===== src/rtl/lc3_writeback_if.sv =====
// Writeback bus between execute (master) and the writeback stage (slave).
//   master drives : enable_writeback, W_Control, aluout, pcout, memout, dr, sr1, sr2
//   slave drives  : VSR1, VSR2 (register read data), psr (condition codes {N,Z,P})
interface lc3_writeback_if;
  logic        enable_writeback;
  logic [1:0]  W_Control;
  logic [15:0] aluout;
  logic [15:0] pcout;
  logic [15:0] memout;
  logic [2:0]  dr;
  logic [2:0]  sr1;
  logic [2:0]  sr2;
  logic [15:0] VSR1;
  logic [15:0] VSR2;
  logic [2:0]  psr;

  modport master (
    output enable_writeback, W_Control, aluout, pcout, memout, dr, sr1, sr2,
    input  VSR1, VSR2, psr
  );

  modport slave (
    input  enable_writeback, W_Control, aluout, pcout, memout, dr, sr1, sr2,
    output VSR1, VSR2, psr
  );
endinterface


===== src/rtl/lc3_writeback.sv =====
// LC3 writeback stage: owns the general register file and the NZP status register.
//   clock : rising-edge clock
//   reset : synchronous, active-high; clears all registers and psr
//   wb    : writeback bus (slave end) - commit strobe, result sources, register
//           indices in; asynchronous read data VSR1/VSR2 and psr out
module lc3_writeback #(
  parameter int unsigned NUM_REGS      = 8,
  parameter logic [15:0] REG_RESET_VAL = 16'h0000
) (
  input  logic            clock,
  input  logic            reset,
  lc3_writeback_if.slave  wb
);

  localparam int unsigned DATA_W = 16;
  localparam int unsigned PSR_W  = 3;

  localparam logic [1:0] SEL_ALU = 2'd0;
  localparam logic [1:0] SEL_PC  = 2'd1;
  localparam logic [1:0] SEL_MEM = 2'd2;
  localparam logic [1:0] SEL_RSV = 2'd3;

  logic [DATA_W-1:0] regs_q [NUM_REGS];
  logic [DATA_W-1:0] regs_d [NUM_REGS];
  logic [PSR_W-1:0]  psr_q;
  logic [PSR_W-1:0]  psr_d;
  logic [DATA_W-1:0] wb_data;
  logic              commit;

  // Result select; the reserved code suppresses the commit entirely
  always_comb begin
    wb_data = wb.aluout;
    case (wb.W_Control)
      SEL_ALU: wb_data = wb.aluout;
      SEL_PC:  wb_data = wb.pcout;
      SEL_MEM: wb_data = wb.memout;
      default: wb_data = wb.aluout;
    endcase
    commit = wb.enable_writeback && (wb.W_Control != SEL_RSV);
  end

  // Next-state for register file and condition codes
  always_comb begin
    regs_d = regs_q;
    psr_d  = psr_q;
    if (commit) begin
      regs_d[wb.dr] = wb_data;
      if (wb_data[DATA_W-1])
        psr_d = 3'b100;
      else if (wb_data == '0)
        psr_d = 3'b010;
      else
        psr_d = 3'b001;
    end
  end

  always_ff @(posedge clock) begin
    if (reset) begin
      for (int i = 0; i < int'(NUM_REGS); i++) regs_q[i] <= REG_RESET_VAL;
      psr_q <= '0;
    end else begin
      regs_q <= regs_d;
      psr_q  <= psr_d;
    end
  end

  // Reads come from the stored array only: no bypass of an in-flight commit
  assign wb.VSR1 = regs_q[wb.sr1];
  assign wb.VSR2 = regs_q[wb.sr2];
  assign wb.psr  = psr_q;

endmodule


===== src/flat_wrapper.sv =====
// flat-port wrapper written by rule: the top's interface ports become plain ports
module lc3_writeback_flat 
#(
  parameter int unsigned NUM_REGS      = 8,
  parameter logic [15:0] REG_RESET_VAL = 16'h0000
)
  (clock, reset, wb_enable_writeback, wb_W_Control, wb_aluout, wb_pcout, wb_memout, wb_dr, wb_sr1, wb_sr2, wb_VSR1, wb_VSR2, wb_psr);
  lc3_writeback_if wb_i ();
  input  logic clock;
  input  logic reset;
  input wire logic [$bits(wb_i.enable_writeback)-1:0] wb_enable_writeback;
  input wire logic [$bits(wb_i.W_Control)-1:0] wb_W_Control;
  input wire logic [$bits(wb_i.aluout)-1:0] wb_aluout;
  input wire logic [$bits(wb_i.pcout)-1:0] wb_pcout;
  input wire logic [$bits(wb_i.memout)-1:0] wb_memout;
  input wire logic [$bits(wb_i.dr)-1:0] wb_dr;
  input wire logic [$bits(wb_i.sr1)-1:0] wb_sr1;
  input wire logic [$bits(wb_i.sr2)-1:0] wb_sr2;
  output wire logic [$bits(wb_i.VSR1)-1:0] wb_VSR1;
  output wire logic [$bits(wb_i.VSR2)-1:0] wb_VSR2;
  output wire logic [$bits(wb_i.psr)-1:0] wb_psr;
  assign wb_i.enable_writeback = wb_enable_writeback;
  assign wb_i.W_Control = wb_W_Control;
  assign wb_i.aluout = wb_aluout;
  assign wb_i.pcout = wb_pcout;
  assign wb_i.memout = wb_memout;
  assign wb_i.dr = wb_dr;
  assign wb_i.sr1 = wb_sr1;
  assign wb_i.sr2 = wb_sr2;
  assign wb_VSR1 = wb_i.VSR1;
  assign wb_VSR2 = wb_i.VSR2;
  assign wb_psr = wb_i.psr;
  lc3_writeback #(.NUM_REGS(NUM_REGS), .REG_RESET_VAL(REG_RESET_VAL)) u_core (.clock(clock), .reset(reset), .wb(wb_i));
endmodule

===== config.mk =====
export PLATFORM = ihp-sg13g2
export DESIGN_NAME = lc3_writeback_flat
export DESIGN_NICKNAME = d
export VERILOG_FILES = /design/src/rtl/lc3_writeback_if.sv /design/src/rtl/lc3_writeback.sv /design/src/flat_wrapper.sv
export SDC_FILE = /design/constraint.sdc
export NUM_CORES = 1
export LEC_CHECK = 0
export BUFFER_PORTS_ARGS = -buffer_cell sg13g2_buf_2
export CORE_ASPECT_RATIO = 0.7
export CORE_MARGIN = 18
export CORE_UTILIZATION = 50
export DETAILED_ROUTE_END_ITERATION = 12
export GPL_TIMING_DRIVEN = 1
export PLACE_DENSITY = 0.71
export SYNTH_ARGS = -nofsm -noshare
export SYNTH_HDL_FRONTEND = slang
export SYNTH_SLANG_ARGS = --single-unit

===== constraint.sdc =====
create_clock -name clock -period 1.73 [get_ports clock]
set_input_delay 0.173 -clock clock [delete_from_list [all_inputs] [get_ports clock]]
set_output_delay 0.173 -clock clock [all_outputs]
set_load 0.05 [all_outputs]

==> summary by stage, run 1 <==
Setup path
The depth of the worst register-to-register path is 2. The arrival time reported for the critical path endpoint is ~1.1 ns. STA puts the critical path data required time at 1.56 ns. Counting stages on the worst path, the most repeated cell is sg13g2_buf_2.

The worst setup slack for register-to-register paths is 1.21 ns. The worst setup path is captured at an output pin. The type of origin of the critical path is an input port. In this run the critical register-to-register path is launched from u_core.regs_q[4]. Of all nets on the critical path, the largest fanout is 7. The largest incremental delay on the critical path is roughly 0.28 ns. The slowest stage of the critical path is the sg13g2_mux4_1 cell. The start point of the critical path is wb_sr1[0]. The worst setup path is of the input port to output pin kind. In this run the critical register-to-register path is captured at u_core.regs_q[4]. The critical path goes through buf_2, buf_2, mux4_1, mux2_1, buf_2. The most critical setup path has its endpoint at wb_VSR1[7].

Placement
Before CTS, the worst setup slack after placement is 0.229 ns. Buffers placed on the I/O ports in this run total 96. Once detailed placement completed, the half-perimeter wirelength came to 25800 um. Routability-driven placement finished with a final weighted congestion of 0.520.

Route
The number of vias per cell after detailed routing is 5.97. Before antenna repair, the detailed router went through 5 iterations. For this block, the initial DRC count from the detailed router was 330. The total number of vias is 6510.

Once detail routing completed, the nets flagged for antenna violations numbered 0. After detailed routing, the total wire length is 33800 um. After detailed routing, the number of remaining DRC violations is 0.

After detailed routing, the average wire length per cell comes to ~31 um.

Min path
The worst hold path belongs to the class input port to flip-flop.

Synth
In the synthesized netlist the dominant register cell turns out to be sg13g2_dfrbpq_1. Averaged over all synthesized cells, the footprint is 18.7 sq um. The count of warnings emitted by yosys is 1. In the synthesized netlist, the number of instances is ~800.

Sorting the synthesized cells by area gives the leading types as sg13g2_dfrbpq_1, sg13g2_mux4_1, sg13g2_nand2_1. The largest area contributor in the netlist is sg13g2_dfrbpq_1. The fraction of synthesized cell area taken by the top area cell type is 0.435. The synthesized netlist occupies a cell area of 0.0147 sq mm.

Of the synthesized area, sequential elements account for 0.435. The flop and latch count out of synthesis is approximately 130. The distinct cell type count after synthesis is 25.

Cells and area
The area used by multi-input combinational logic is 0.00735 sq mm. The filler cell count is 1412. The count of inserted antenna diode cells is 0.

The library cells used most frequently in the layout, excluding fill and tap cells, are sg13g2_nand2_1, sg13g2_dfrbpq_1, sg13g2_tiehi. The number of nets in the layout is 1151. The register cell area after layout is roughly 0.0064 sq mm. The layout cell share with drive strength beyond 1 is 0.185. Leaving out fill and tap cells, the most frequent cell in the layout is sg13g2_nand2_1. The post-synthesis to final-layout area growth is 23.6%.

Clock network
The post-CTS setup-driven buffer insertion count is 0. CTS placed an instance of sg13g2_buf_8 at the clock tree root. Post-CTS repair changed the size of 0 cells.

CTS saw around 130 sinks. The clock tree buffer depth is 3. TritonCTS built the clock tree. The clock-pin transition on the worst setup and hold timing paths is 0.03 ns.

The H-tree level count is 5. The CTS buffer count is 49. The later-pin clock latency in the skew report is 0.37 ns.

Outcome
The run finished, with violations left. The final reports fail on max-fanout violations.

Timing
The final count of pins violating max slew is 0. The worst clock skew is 0 ns. After routing, the total negative slack on setup checks comes to 0 ns. The final worst-path cycle share is 0.760.

The total count of hold-check failures in the final report is 0. Static timing analysis puts the maximum clock frequency at between 0.7 and 0.8 GHz. Setup violations remaining at the end of the flow were counted as 0.

The max-fanout violation count is 1. Setup repair after global routing left no endpoint under its margin. At the pin with the least slew margin, the transition time is approximately 0.3 ns. The normalized max-slew margin is 0.883. The post-route minimum period is 1.31 ns.

The worst path meets setup with slightly above 0.4 ns of slack.

GRT
The first global-routing pass estimated 51500 um of wire. The Metal4 usage is 0. The most heavily used metal layer in global routing is Metal2. For this run, global-route usage on Metal3 was measured as 0.172. For this run, global-route usage on Metal2 was measured as 0.261. The overall global routing resource usage is 0.106.

The number of antenna violations at the first check in global routing was 0. The pin count of the biggest net entering global routing is 17. Summed over all layers, the global routing overflow is 0. The number of global-route vias before repair was 6928.

Pwr
The leakage power of the design is 771 nW. The total power consumption of the routed design is 8.89 mW. VDD sags by at most 12.4 mV.

The power density normalized to cell area is just under 500 mW/mm^2.

Floorplanning
The region available for standard cell placement spans about 0.029 sq mm. The floorplan step set the die height to 180 um. The die covers about 0.043 sq mm.

Measured along the x axis, the die boundary spans ~240 um. The number of ports placed on the die boundary is 97. The number of placement rows is 37. The initial core utilization is 0.514. The flow inserted 0 tap cells.

Job
Across the run, the number of max-cap violations was 0.
[synth_stat cells, types with 2 or more instances]
library cell / n
sg13g2_and2_1: 3
sg13g2_nor2b_1: 3
sg13g2_buf_16: 3
sg13g2_nand3_1: 2
sg13g2_mux4_1: 64
sg13g2_buf_1: 32
sg13g2_dfrbpq_1: 131
sg13g2_mux2_1: 80
sg13g2_nand2_1: 260
sg13g2_nor4_2: 4
sg13g2_nor2_2: 6
sg13g2_buf_4: 23
sg13g2_buf_2: 26
sg13g2_or2_1: 2
sg13g2_nand2_2: 3
sg13g2_nor2_1: 3
sg13g2_a21oi_1: 129
sg13g2_nand2b_1: 7
[sequential cells by signal, summed over array words and instances, names as in the netlist]
signal,cells
u_core.regs_q,128
u_core.wb.psr,3
[worst min path at each step]
stage	from	cells past startpoint	endpoint
2_1_floorplan	u_core.regs_q[100]	2	u_core.regs_q[100]
3_3_place_gp	u_core.wb.psr[1]	2	u_core.wb.psr[1]
3_5_place_dp	u_core.wb.psr[1]	2	u_core.wb.psr[1]
4_1_cts	wb_enable_writeback	4	u_core.wb.psr[2]
5_1_grt	wb_enable_writeback	4	u_core.wb.psr[2]
6_report	wb_enable_writeback	4	u_core.wb.psr[2]
[report_power, final]
group,switching (mW),total (mW),internal (mW)
combinational,0.391,0.768,0.376
clock,1.16,3.91,2.74
sequential,0.0292,4.21,4.18
total,1.59,8.89,7.30
[per-layer routing]
metal   wire length (um)  vias to the layer above
Metal3             15300                      125
Metal2             17500                     2988
Metal4               927                        5
Metal1                 -                     3392
Metal5                60                        -
[critical path, delay by kind of cell]
family                 cells  cell delay [ns]
buffers and inverters      3             0.52
muxes                      2             0.45
[cells by family (layout without fill, tap and decap cells)]
| group | after synthesis | in the layout | synth area share |
|---|---|---|---|
| buffers and inverters | 86 | 258 | 0.0656 |
| AOI/OAI and AO/OA | 131 | 131 | 0.0808 |
| muxes | 144 | 144 | 0.264 |
| DFF | 131 | 131 | 0.435 |
| and+or+nand+nor | 295 | 295 | 0.154 |
| other | 1 | 131 | 0.000492 |
[area by class of cell]
cell class / count / share of cell area
Inverter: 1 / 0.000299
Clock buffer: 49 / 0.0825
Tie cell: 131 / 0.0522
Clock inverter: 3 / 0.000896
Timing Repair Buffer: 205 / 0.109
Sequential cell: 131 / 0.352
Multi-Input combinational cell: 570 / 0.403
[through the flow]
step	hold slack, ns	utilization	instance area, sq um	instances
final	0.140	0.636	18200	1090
after global routing	0.154	0.636	18200	1090
after CTS	0.128	0.636	18200	1090
after detailed placement	0.293	0.582	16700	1037
after global placement	0.293	0.582	16700	1037
after floorplan	0.287	-	15700	918
[repair_timing]
| item | CTS | global route |
|---|---|---|
| setup endpoints to repair | 0 | 0 |
| hold buffers | 1 | 0 |
| hold endpoints to repair | 2 | 0 |
Note: power is estimated with default switching activity, not from simulation.
==> inputs of run 2 (changes only) <==
--- a/config.mk
+++ b/config.mk
@@ -5,13 +5,14 @@
 export SDC_FILE = /design/constraint.sdc
 export NUM_CORES = 1
 export LEC_CHECK = 0
+export ABC_AREA = 1
 export BUFFER_PORTS_ARGS = -buffer_cell sg13g2_buf_2
 export CORE_ASPECT_RATIO = 0.7
 export CORE_MARGIN = 18
 export CORE_UTILIZATION = 50
 export DETAILED_ROUTE_END_ITERATION = 12
 export GPL_TIMING_DRIVEN = 1
-export PLACE_DENSITY = 0.71
+export PLACE_DENSITY = 0.74
 export SYNTH_ARGS = -nofsm -noshare
 export SYNTH_HDL_FRONTEND = slang
 export SYNTH_SLANG_ARGS = --single-unit
==> constraint.sdc (replaced) <==
create_clock -name clock -period 1.2 [get_ports clock]
set_input_delay 0.12 -clock clock [delete_from_list [all_inputs] [get_ports clock]]
set_output_delay 0.12 -clock clock [all_outputs]
set_load 0.05 [all_outputs]
==> run 2 against run 1 <==
Compared with the run above:
- the flow finishes with violations (max-fanout violations, negative setup slack)
- non-clock buffer count grew 110
- clock-buffer cell count is the same
- final cell count grew 38%
- sequential power grew 46%
- setup slack lost 0.44 ns
- sequential share of layout area shrank 3.6 points
- largest power group unchanged
- critical path type is now flip-flop to output pin
- critical path depth is the same
- critical endpoint is now wb_VSR1[6]
- die area grew 0.61%
- cell area grew 12%
- first-iteration DRC count grew 88%
- clock power grew 44%
==> summary by stage, run 2 <==
Timing
The total count of hold-check failures in the final report is 0. Final hold analysis gives a worst-case slack of 0.0970 ns. The transition time of the tightest slew-check pin is ~0.24 ns. The normalized max-slew margin is 0.905. The final count of pins violating max slew is 0. The max-fanout violation count came to 1.

Setup repair after global routing could not meet its margin everywhere. Setup violations remaining at the end of the flow were counted as 3. The worst clock skew is 0 ns. The post-route minimum period is 1.22 ns. The sum of negative setup slack is -0.0289 ns. The upper clock frequency limit is about 0.82 GHz. Of the available clock period, the critical path in the final layout requires 1.02. The worst setup margin is -0.0221 ns.

Outcome
The run finished, with violations left. The checks that failed: max-fanout violations, negative setup slack.

Min path
The path class of the tightest hold or removal check is input port to flip-flop. The worst hold path was traced through 5 stages.

GRT
The number of global-route vias before repair is ~8700. For this run, global-route usage on Metal3 was measured as 0.201. Across every metal layer, demand over resource in global routing totals 0.117. The number of antenna violations at the first check in global routing is 0.

Entering global routing, the biggest net connects 17 pins. The layer flagged by global routing as most heavily used is Metal2. In the global route stage, Metal4 resource usage came out at 0.00435. The first global-routing pass estimated roughly 59000 um of wire. The global route total overflow is 0. In the global route stage, Metal2 resource usage came out at 0.266.

Route
After detailed routing, the number of vias per cell comes to 5.97. After detailed routing, the number of remaining DRC violations is 0. For this block, the via count after detailed routing is 8944. In this run, the number of DRC markers left after iteration 0 of detailed routing was around 620. The remaining antenna violation count after routing is 0. The detailed-routing iteration count for the pre-antenna-repair pass is 5.

The average wire length per cell after detail routing is about 26 um. After detailed routing, the total wire length is 39100 um.

Setup path
The arrival time reported for the critical path endpoint is 1.10 ns. The worst setup path is captured at an output pin. The type of origin of the critical path is a flip-flop. The kind of critical path is flip-flop to output pin.

Counting cells, the worst reg-to-reg path comes to 13. The cell family with the largest share of critical-path delay is compound AO/OA/AOI/OAI gates. The highest fanout seen on the critical path is 3. The largest individual stage delay along the critical path comes from the cell sg13g2_dfrbpq_2. Traced cell by cell, the critical path runs through inv_4, a21oi_2, a22oi_1, a22oi_1, buf_8. The total buffers and inverters traversed by the critical path is 2. Counting stages on the worst path, the most repeated cell is sg13g2_a22oi_1. The required time of the worst setup path is 1.08 ns.

The path length in cells of the critical path is 5. The largest incremental delay on the critical path is 0.20 ns.

Clock network
In this run, CTS created clock tree buffers numbering 49. The clock tree buffer depth is 3. The later-pin clock latency in the skew report is 0.37 ns. The H-tree level count is 5. The clock-pin transition on the worst setup and hold timing paths is 0.03 ns. The number of sinks on the clock net is 131. The cell at the root of the clock tree is sg13g2_buf_8. The TritonCTS clock tree is built.

Floorplanning
The number of ports placed on the die boundary is between 90 and 100. The die span in x is 242 um. The die extent in y is 180 um. The initial core utilization is 0.517. The die covers 0.0436 sq mm. The floorplan has 37 rows. The tap cell instance count is 0. The core area is 0.0287 sq mm.

Pwr
The leakage power of the design is 680 nW. The share of total power in the clock network is 0.414. The register share of total power is 0.452.

Across the VDD grid, the largest voltage drop is 13.9 mV. Summed over all nets, the switching power comes to between 2 and 3 mW. Internal power comes to about 11 mW. Of the total power, combinational logic draws 0.134.

Of the total power, the share spent switching nets is 0.208. In this run the power density over the cells is between 600 and 700 mW/mm^2.

Synth
The netlist uses 21 different library cells. In this run the cell area of the synthesized design comes to 0.0149 sq mm. After technology mapping, the gate count stands at 1109.

The most used flip-flop cell after synthesis is sg13g2_dfrbpq_1. The dominant combinational cell family by area after synthesis is compound AO/OA/AOI/OAI gates. For this run, the register share of the synthesized area comes to 0.432. In the synthesized netlist, the cells that appear most often are sg13g2_a21oi_1, sg13g2_o21ai_1, sg13g2_inv_1, sg13g2_dfrbpq_1, sg13g2_nand2_1. Of the total synthesized cell area, the portion taken by AND, OR, NAND and NOR gates is 0.112. The complex-gate fraction of the synthesized area is 0.324. The most used standard cell by instance count after synthesis is sg13g2_a21oi_1.

The fraction of synthesized cell area taken by the top area cell type is 0.432. Dividing the synthesized area by the synthesized cell count gives about 13 sq um. Of all cell types, the one taking the most synthesized area is sg13g2_dfrbpq_1. The flop and latch count out of synthesis is 131. For this run, the number of Yosys warnings is 1.

The mux contribution to synthesized area is 0. The parity-gate share of the synthesized area counting xor and xnor cells is 0.000977. By area the synthesized netlist is led by sg13g2_dfrbpq_1, sg13g2_a21oi_1, sg13g2_o21ai_1.

Cells and area
In the final layout, the multi-input gates occupy a little under 0.007 sq mm. Counting flops per register, the top entry is u_core.regs_q. The register cell area after layout is between 0.006 and 0.007 sq mm. The count of inserted antenna diode cells is 0. The flip-flop count of the largest register, all copies and words added is ~130. The filler cell count is 1396.

The most common cell after layout, fill and taps aside is sg13g2_a21oi_1. The layout cell share with drive strength beyond 1 is 0.281. The post-synthesis to final-layout area growth is 36.9%. In the layout the commonest cells are sg13g2_a21oi_1, sg13g2_o21ai_1, sg13g2_tiehi. The number of nets in the layout is roughly 1600.

Placement
At the end of routability-driven placement, the weighted congestion stood at 0.550. The HPWL after detailed placement is 28900 um. The count of buffers added on input and output ports is 96.

Job
The tool flagged a number of max-cap violations equal to 0.
## run 2: cell count changes in the layout (fill, tap and decap cells not counted), moves of 20 or more
cell	change
sg13g2_inv_1	+81
sg13g2_nor2_1	+20
sg13g2_nand2_2	+20
sg13g2_buf_1	+59
sg13g2_a21oi_2	+81
sg13g2_mux2_1	-80
sg13g2_inv_2	+57
sg13g2_nand2_1	-146
sg13g2_a21oi_1	+80
sg13g2_mux4_1	-64
sg13g2_buf_8	+42
sg13g2_o21ai_1	+162
sg13g2_a22oi_1	+64
sg13g2_nor2b_1	+27
## run 2: power by group through the flow
stage	sequential [mW]	clock (mW)	combinational, mW
2_1_floorplan	6.16	0	1.00
3_3_place_gp	6.16	0	1.50
3_5_place_dp	6.16	0	1.53
4_1_cts	6.12	5.64	1.67
5_1_grt	6.13	5.85	1.96
6_report	6.13	5.62	1.81
## run 2: per-layer routing
layer	vias up	wire length, um
Metal2	4059	18300
Metal5	-	95
Metal4	13	2160
Metal3	384	18600
Metal1	4488	-
## run 2: final timing paths
check	from	endpoint	slack, ns
worst max register to register	u_core.regs_q[70]	u_core.regs_q[70]	0.04
worst min-delay path	wb_enable_writeback	u_core.wb.psr[0]	0.1
worst min register to register	u_core.regs_q[107]	u_core.regs_q[107]	0.29
worst max-delay path	u_core.regs_q[70]	wb_VSR1[6]	-0.02
## run 2: layout make-up
type / count / share of cell area
Multi-Input combinational cell: 724 / 0.341
Clock buffer: 49 / 0.0740
Inverter: 146 / 0.0461
Clock inverter: 3 / 0.000803
Tie cell: 131 / 0.0468
Sequential cell: 131 / 0.316
Timing Repair Buffer: 315 / 0.175
## run 2: timing repair
item | in CTS | in global routing
pin swaps | 33 | 55
hold buffers | 1 | 0
gates cloned | 0 | 0
resized for setup | 86 | 133
endpoints found under the hold margin | 1 | 0
setup buffers | 17 | 16
setup endpoints to repair | 21 | 33
## run 2: per-stage QoR
step,instance area [sq um],std cells,util,worst slack (ns),power (mW)
after floorplan,15800,1239,-,0.0832,7.16
after global placement,17500,1415,0.610,0.00620,7.66
after detailed placement,17500,1415,0.610,-0.0130,7.69
after CTS,19700,1485,0.684,-0.0496,13.4
after global routing,20300,1499,0.708,-0.105,13.9
final,20300,1499,0.708,-0.0221,13.6
## run 2: tightest hold or removal path, cell delays in order
cell and delay [ns]:
sg13g2_buf_2 0.05, sg13g2_o21ai_1 0.06, sg13g2_buf_1 0.09, sg13g2_nand2_1 0.04
sg13g2_a21oi_2 0.06
## run 2: kinds of logic (layout without fill, tap and decap cells)
group	after synthesis	in the layout
and+or+nand+nor	206	206
other	1	131
buffers and inverters	253	513
DFF	131	131
AOI/OAI and AO/OA	517	517
xor gates and xnor gates	1	1
==> inputs of run 3 (changes only) <==
--- a/config.mk
+++ b/config.mk
@@ -7,12 +7,14 @@
 export LEC_CHECK = 0
 export ABC_AREA = 1
 export BUFFER_PORTS_ARGS = -buffer_cell sg13g2_buf_2
+export CAP_MARGIN = 0
 export CORE_ASPECT_RATIO = 0.7
 export CORE_MARGIN = 18
 export CORE_UTILIZATION = 50
 export DETAILED_ROUTE_END_ITERATION = 12
 export GPL_TIMING_DRIVEN = 1
 export PLACE_DENSITY = 0.74
+export SETUP_SLACK_MARGIN = 0.1
 export SYNTH_ARGS = -nofsm -noshare
 export SYNTH_HDL_FRONTEND = slang
 export SYNTH_SLANG_ARGS = --single-unit
==> run 3 against run 2 <==
Compared with the run above:
- the run still ends with max-fanout violations, negative setup slack unresolved
- hold slack lost 0.016 ns
- clock skew is the same
- cell area grew 0.54%
- first-iteration DRC count grew 3.7%
- register-to-register slack lost 0.11 ns
- sequential power is essentially flat
- clock-buffer cell count is the same
- via count grew 2.4%
- combinational power is essentially flat
==> summary by stage, run 3 (same netlist as run 2, synthesis figures left out) <==
Outcome
The flow ran to the end, but the final reports show violations. The checks that failed: max-fanout violations, negative setup slack.

Timing
After routing, the total negative slack on setup checks comes to -0.0971 ns. In the finished design, the share of the clock period the worst path needs comes to 1.06. The final count of pins violating max slew is 0. The total count of hold-check failures in the final report was 0. The max-fanout violation count is 1.

The worst path in the final design needs a cycle of 1.27 ns, including I/O delays and setup. The normalized max-slew margin is 0.884. The upper clock frequency limit is 0.786 GHz. The worst clock skew is 0 ns. Setup repair after global routing could not meet its margin everywhere. The transition time of the tightest slew-check pin is 0.291 ns. Setup slack on the critical path of the routed design comes to -0.0727 ns. The tightest hold margin is 0.0806 ns.

Setup violations remaining at the end of the flow were counted as 3.

Cells and area
Summing all multi-input logic gate instances after layout gives 0.00703 sq mm. Leaving out fill and tap cells, the most frequent cell in the layout is sg13g2_a21oi_1. Compared with the post-synthesis result, the final layout area differs by 37.6%. The filler cell count is approximately 1400. The register cell area after layout is 0.00644 sq mm. The top cell types in the final layout, fill and taps aside, are sg13g2_a21oi_1, sg13g2_o21ai_1, sg13g2_buf_1. The count of inserted antenna diode cells is 0. Counting flops per register, the top entry is u_core.regs_q.

After the last flow step, the layout net total stands at between 1500 and 2000. The flip-flop count of the largest register, all copies and words added is 128. The cell area after layout is 0.0204 sq mm. The layout cell share with drive strength beyond 1 is 0.306. Once layout is complete, the utilization of the core stands at 0.711.

Clock network
The clock-pin transition on the worst setup and hold timing paths is 0.03 ns. The H-tree level count is 5. The tree is rooted in a sg13g2_buf_8. The clock tree buffer depth is 3. CTS saw ~130 sinks. The later-pin clock latency in the skew report is 0.37 ns. TritonCTS built the clock tree. In this run, CTS created clock tree buffers numbering 49.

Setup path
The arrival time reported for the critical path endpoint is 1.52 ns. The worst register-to-register path has a depth of 14. In this run the critical register-to-register path is launched from u_core.regs_q[19]. The worst register-to-register path ends at u_core.regs_q[19]. STA classifies the critical path endpoint as a flip-flop. The setup check on the worst reg-to-reg path leaves a slack of -0.07 ns. The critical path starts at u_core.regs_q[19].

The type of origin of the critical path is a flip-flop. Along the worst path, the maximum fanout reaches 3. The required time of the worst setup path is 1.45 ns. The kind of critical path is flip-flop to flip-flop.

Following the worst setup path forward leads to its endpoint at u_core.regs_q[19].

Route
Dividing the detail-routed wire length by the instance count gives 26.6 um. After detailed routing, the number of remaining DRC violations is 0. The detail route stage leaves a number of antenna-violating nets equal to 0.

For this run, the detailed router's first-pass iteration total came to 5. The number of vias per cell after detailed routing is just over 6. For this block, the via count after detailed routing is 9158. The DRC marker count from the first detailed-route iteration is 645. Wires add up to 40100 um.

Min path
The type of the tightest min-delay check is input port to flip-flop.

Floorplanning
The initial utilization of the core area, before any placement, comes to 0.517. The die footprint is 0.0436 sq mm. In this run the vertical extent of the chip is 180 um. After floorplanning, the core was divided into 37 placement rows.

During I/O placement, the number of pins put on the boundary was 97. The core area is 0.0287 sq mm. The die span in x is 242 um. The flow inserted 0 tap cells.

Pwr
The part of the power in combinational logic is 0.134. Dividing total power by cell area gives a power density of 666 mW/mm^2. The register share of total power is 0.451. The switching component of the power is 2.86 mW.

The leakage power of the design is between 600 and 700 nW. The internal portion of total power is roughly 11 mW. Of the total power, the clock network draws 0.416. Of the total power, the share spent switching nets is 0.210.

The peak supply drop is 31.8 mV.

Placement
Summing all placed instances gives a cell area of between 0.015 and 0.02 sq mm. The count of buffers added on input and output ports is 96. Detailed placement finished with a half-perimeter wire length of ~29000 um. At the end of routability-driven placement, the weighted congestion stood at 0.555.

GRT
The first global-routing pass estimated 60400 um of wire. Entering global routing, the biggest net connects 17 pins. For this run, the total global-route usage over all layers was measured as 0.119. The number of antenna violations at the first check in global routing was 0. The number of global-route vias before repair is about 8700. The total overflow left after global routing is 0.

Job
Max-cap violations in this run came to 0.
run 3: how the worst min path moves through the flow:
stage / from / end / slack (ns) / depth (start not counted)
after CTS: wb_aluout[15] / u_core.wb.psr[0] / 0.06 / 6
after detailed placement: reset / u_core.wb.psr[0] / 0.25 / 2
after global placement: reset / u_core.wb.psr[0] / 0.25 / 2
final: wb_aluout[15] / u_core.wb.psr[0] / 0.08 / 6
after floorplan: reset / u_core.wb.psr[0] / 0.17 / 1
after global routing: wb_aluout[15] / u_core.wb.psr[0] / 0.07 / 6
run 3: per-layer routing:
layer / global-route usage / routed length, um
Metal2: 0.271 / 18500
Metal3: 0.204 / 18700
Metal4: 0.00642 / 2810
Metal5: 0 / 69
run 3: metrics by stage:
stage	setup WS (ns)	total power, mW	instances
detailed placement	-0.0156	7.66	1403
global route	-0.0870	14.0	1507
finish	-0.0727	13.6	1507
global placement	0.00601	7.63	1403
CTS	-0.0428	13.5	1493
floorplan	0.135	7.17	1239
run 3: power by group through the flow:
| stage | clock network, mW | logic [mW] | registers (mW) |
|---|---|---|---|
| after global placement | 0 | 1.47 | 6.16 |
| after global routing | 5.88 | 1.96 | 6.14 |
| after CTS | 5.65 | 1.73 | 6.12 |
| final | 5.65 | 1.82 | 6.13 |
| after detailed placement | 0 | 1.49 | 6.16 |
| after floorplan | 0 | 1.01 | 6.16 |
run 3: what timing repair did:
action                                 4_1_cts  5_1_grt
setup endpoints to repair                   32       33
setup buffers                               37       14
resized for setup                          190       88
hold buffers                                 1        0
endpoints found under the hold margin        1        0
pin swaps                                   73       54
run 3: critical path, stage by stage, from the launching register on:
cell	delay, ns
sg13g2_dfrbpq_1	0.17
sg13g2_inv_2	0.05
sg13g2_buf_1	0.08
sg13g2_buf_1	0.08
sg13g2_buf_1	0.09
sg13g2_buf_1	0.07
sg13g2_buf_1	0.06
sg13g2_buf_1	0.06
sg13g2_buf_2	0.08
sg13g2_buf_2	0.08
sg13g2_buf_2	0.07
sg13g2_buf_2	0.07
sg13g2_buf_1	0.07
sg13g2_buf_2	0.08
sg13g2_a21oi_2	0.05
run 3: final cells by class:
cell class | instances | area share
multi-input combinational | 724 | 0.344
sequential | 131 | 0.315
timing repair buffer | 323 | 0.172
clock buffer | 49 | 0.0736
inverter | 146 | 0.0484
tie | 131 | 0.0465
clock inverter | 3 | 0.000799
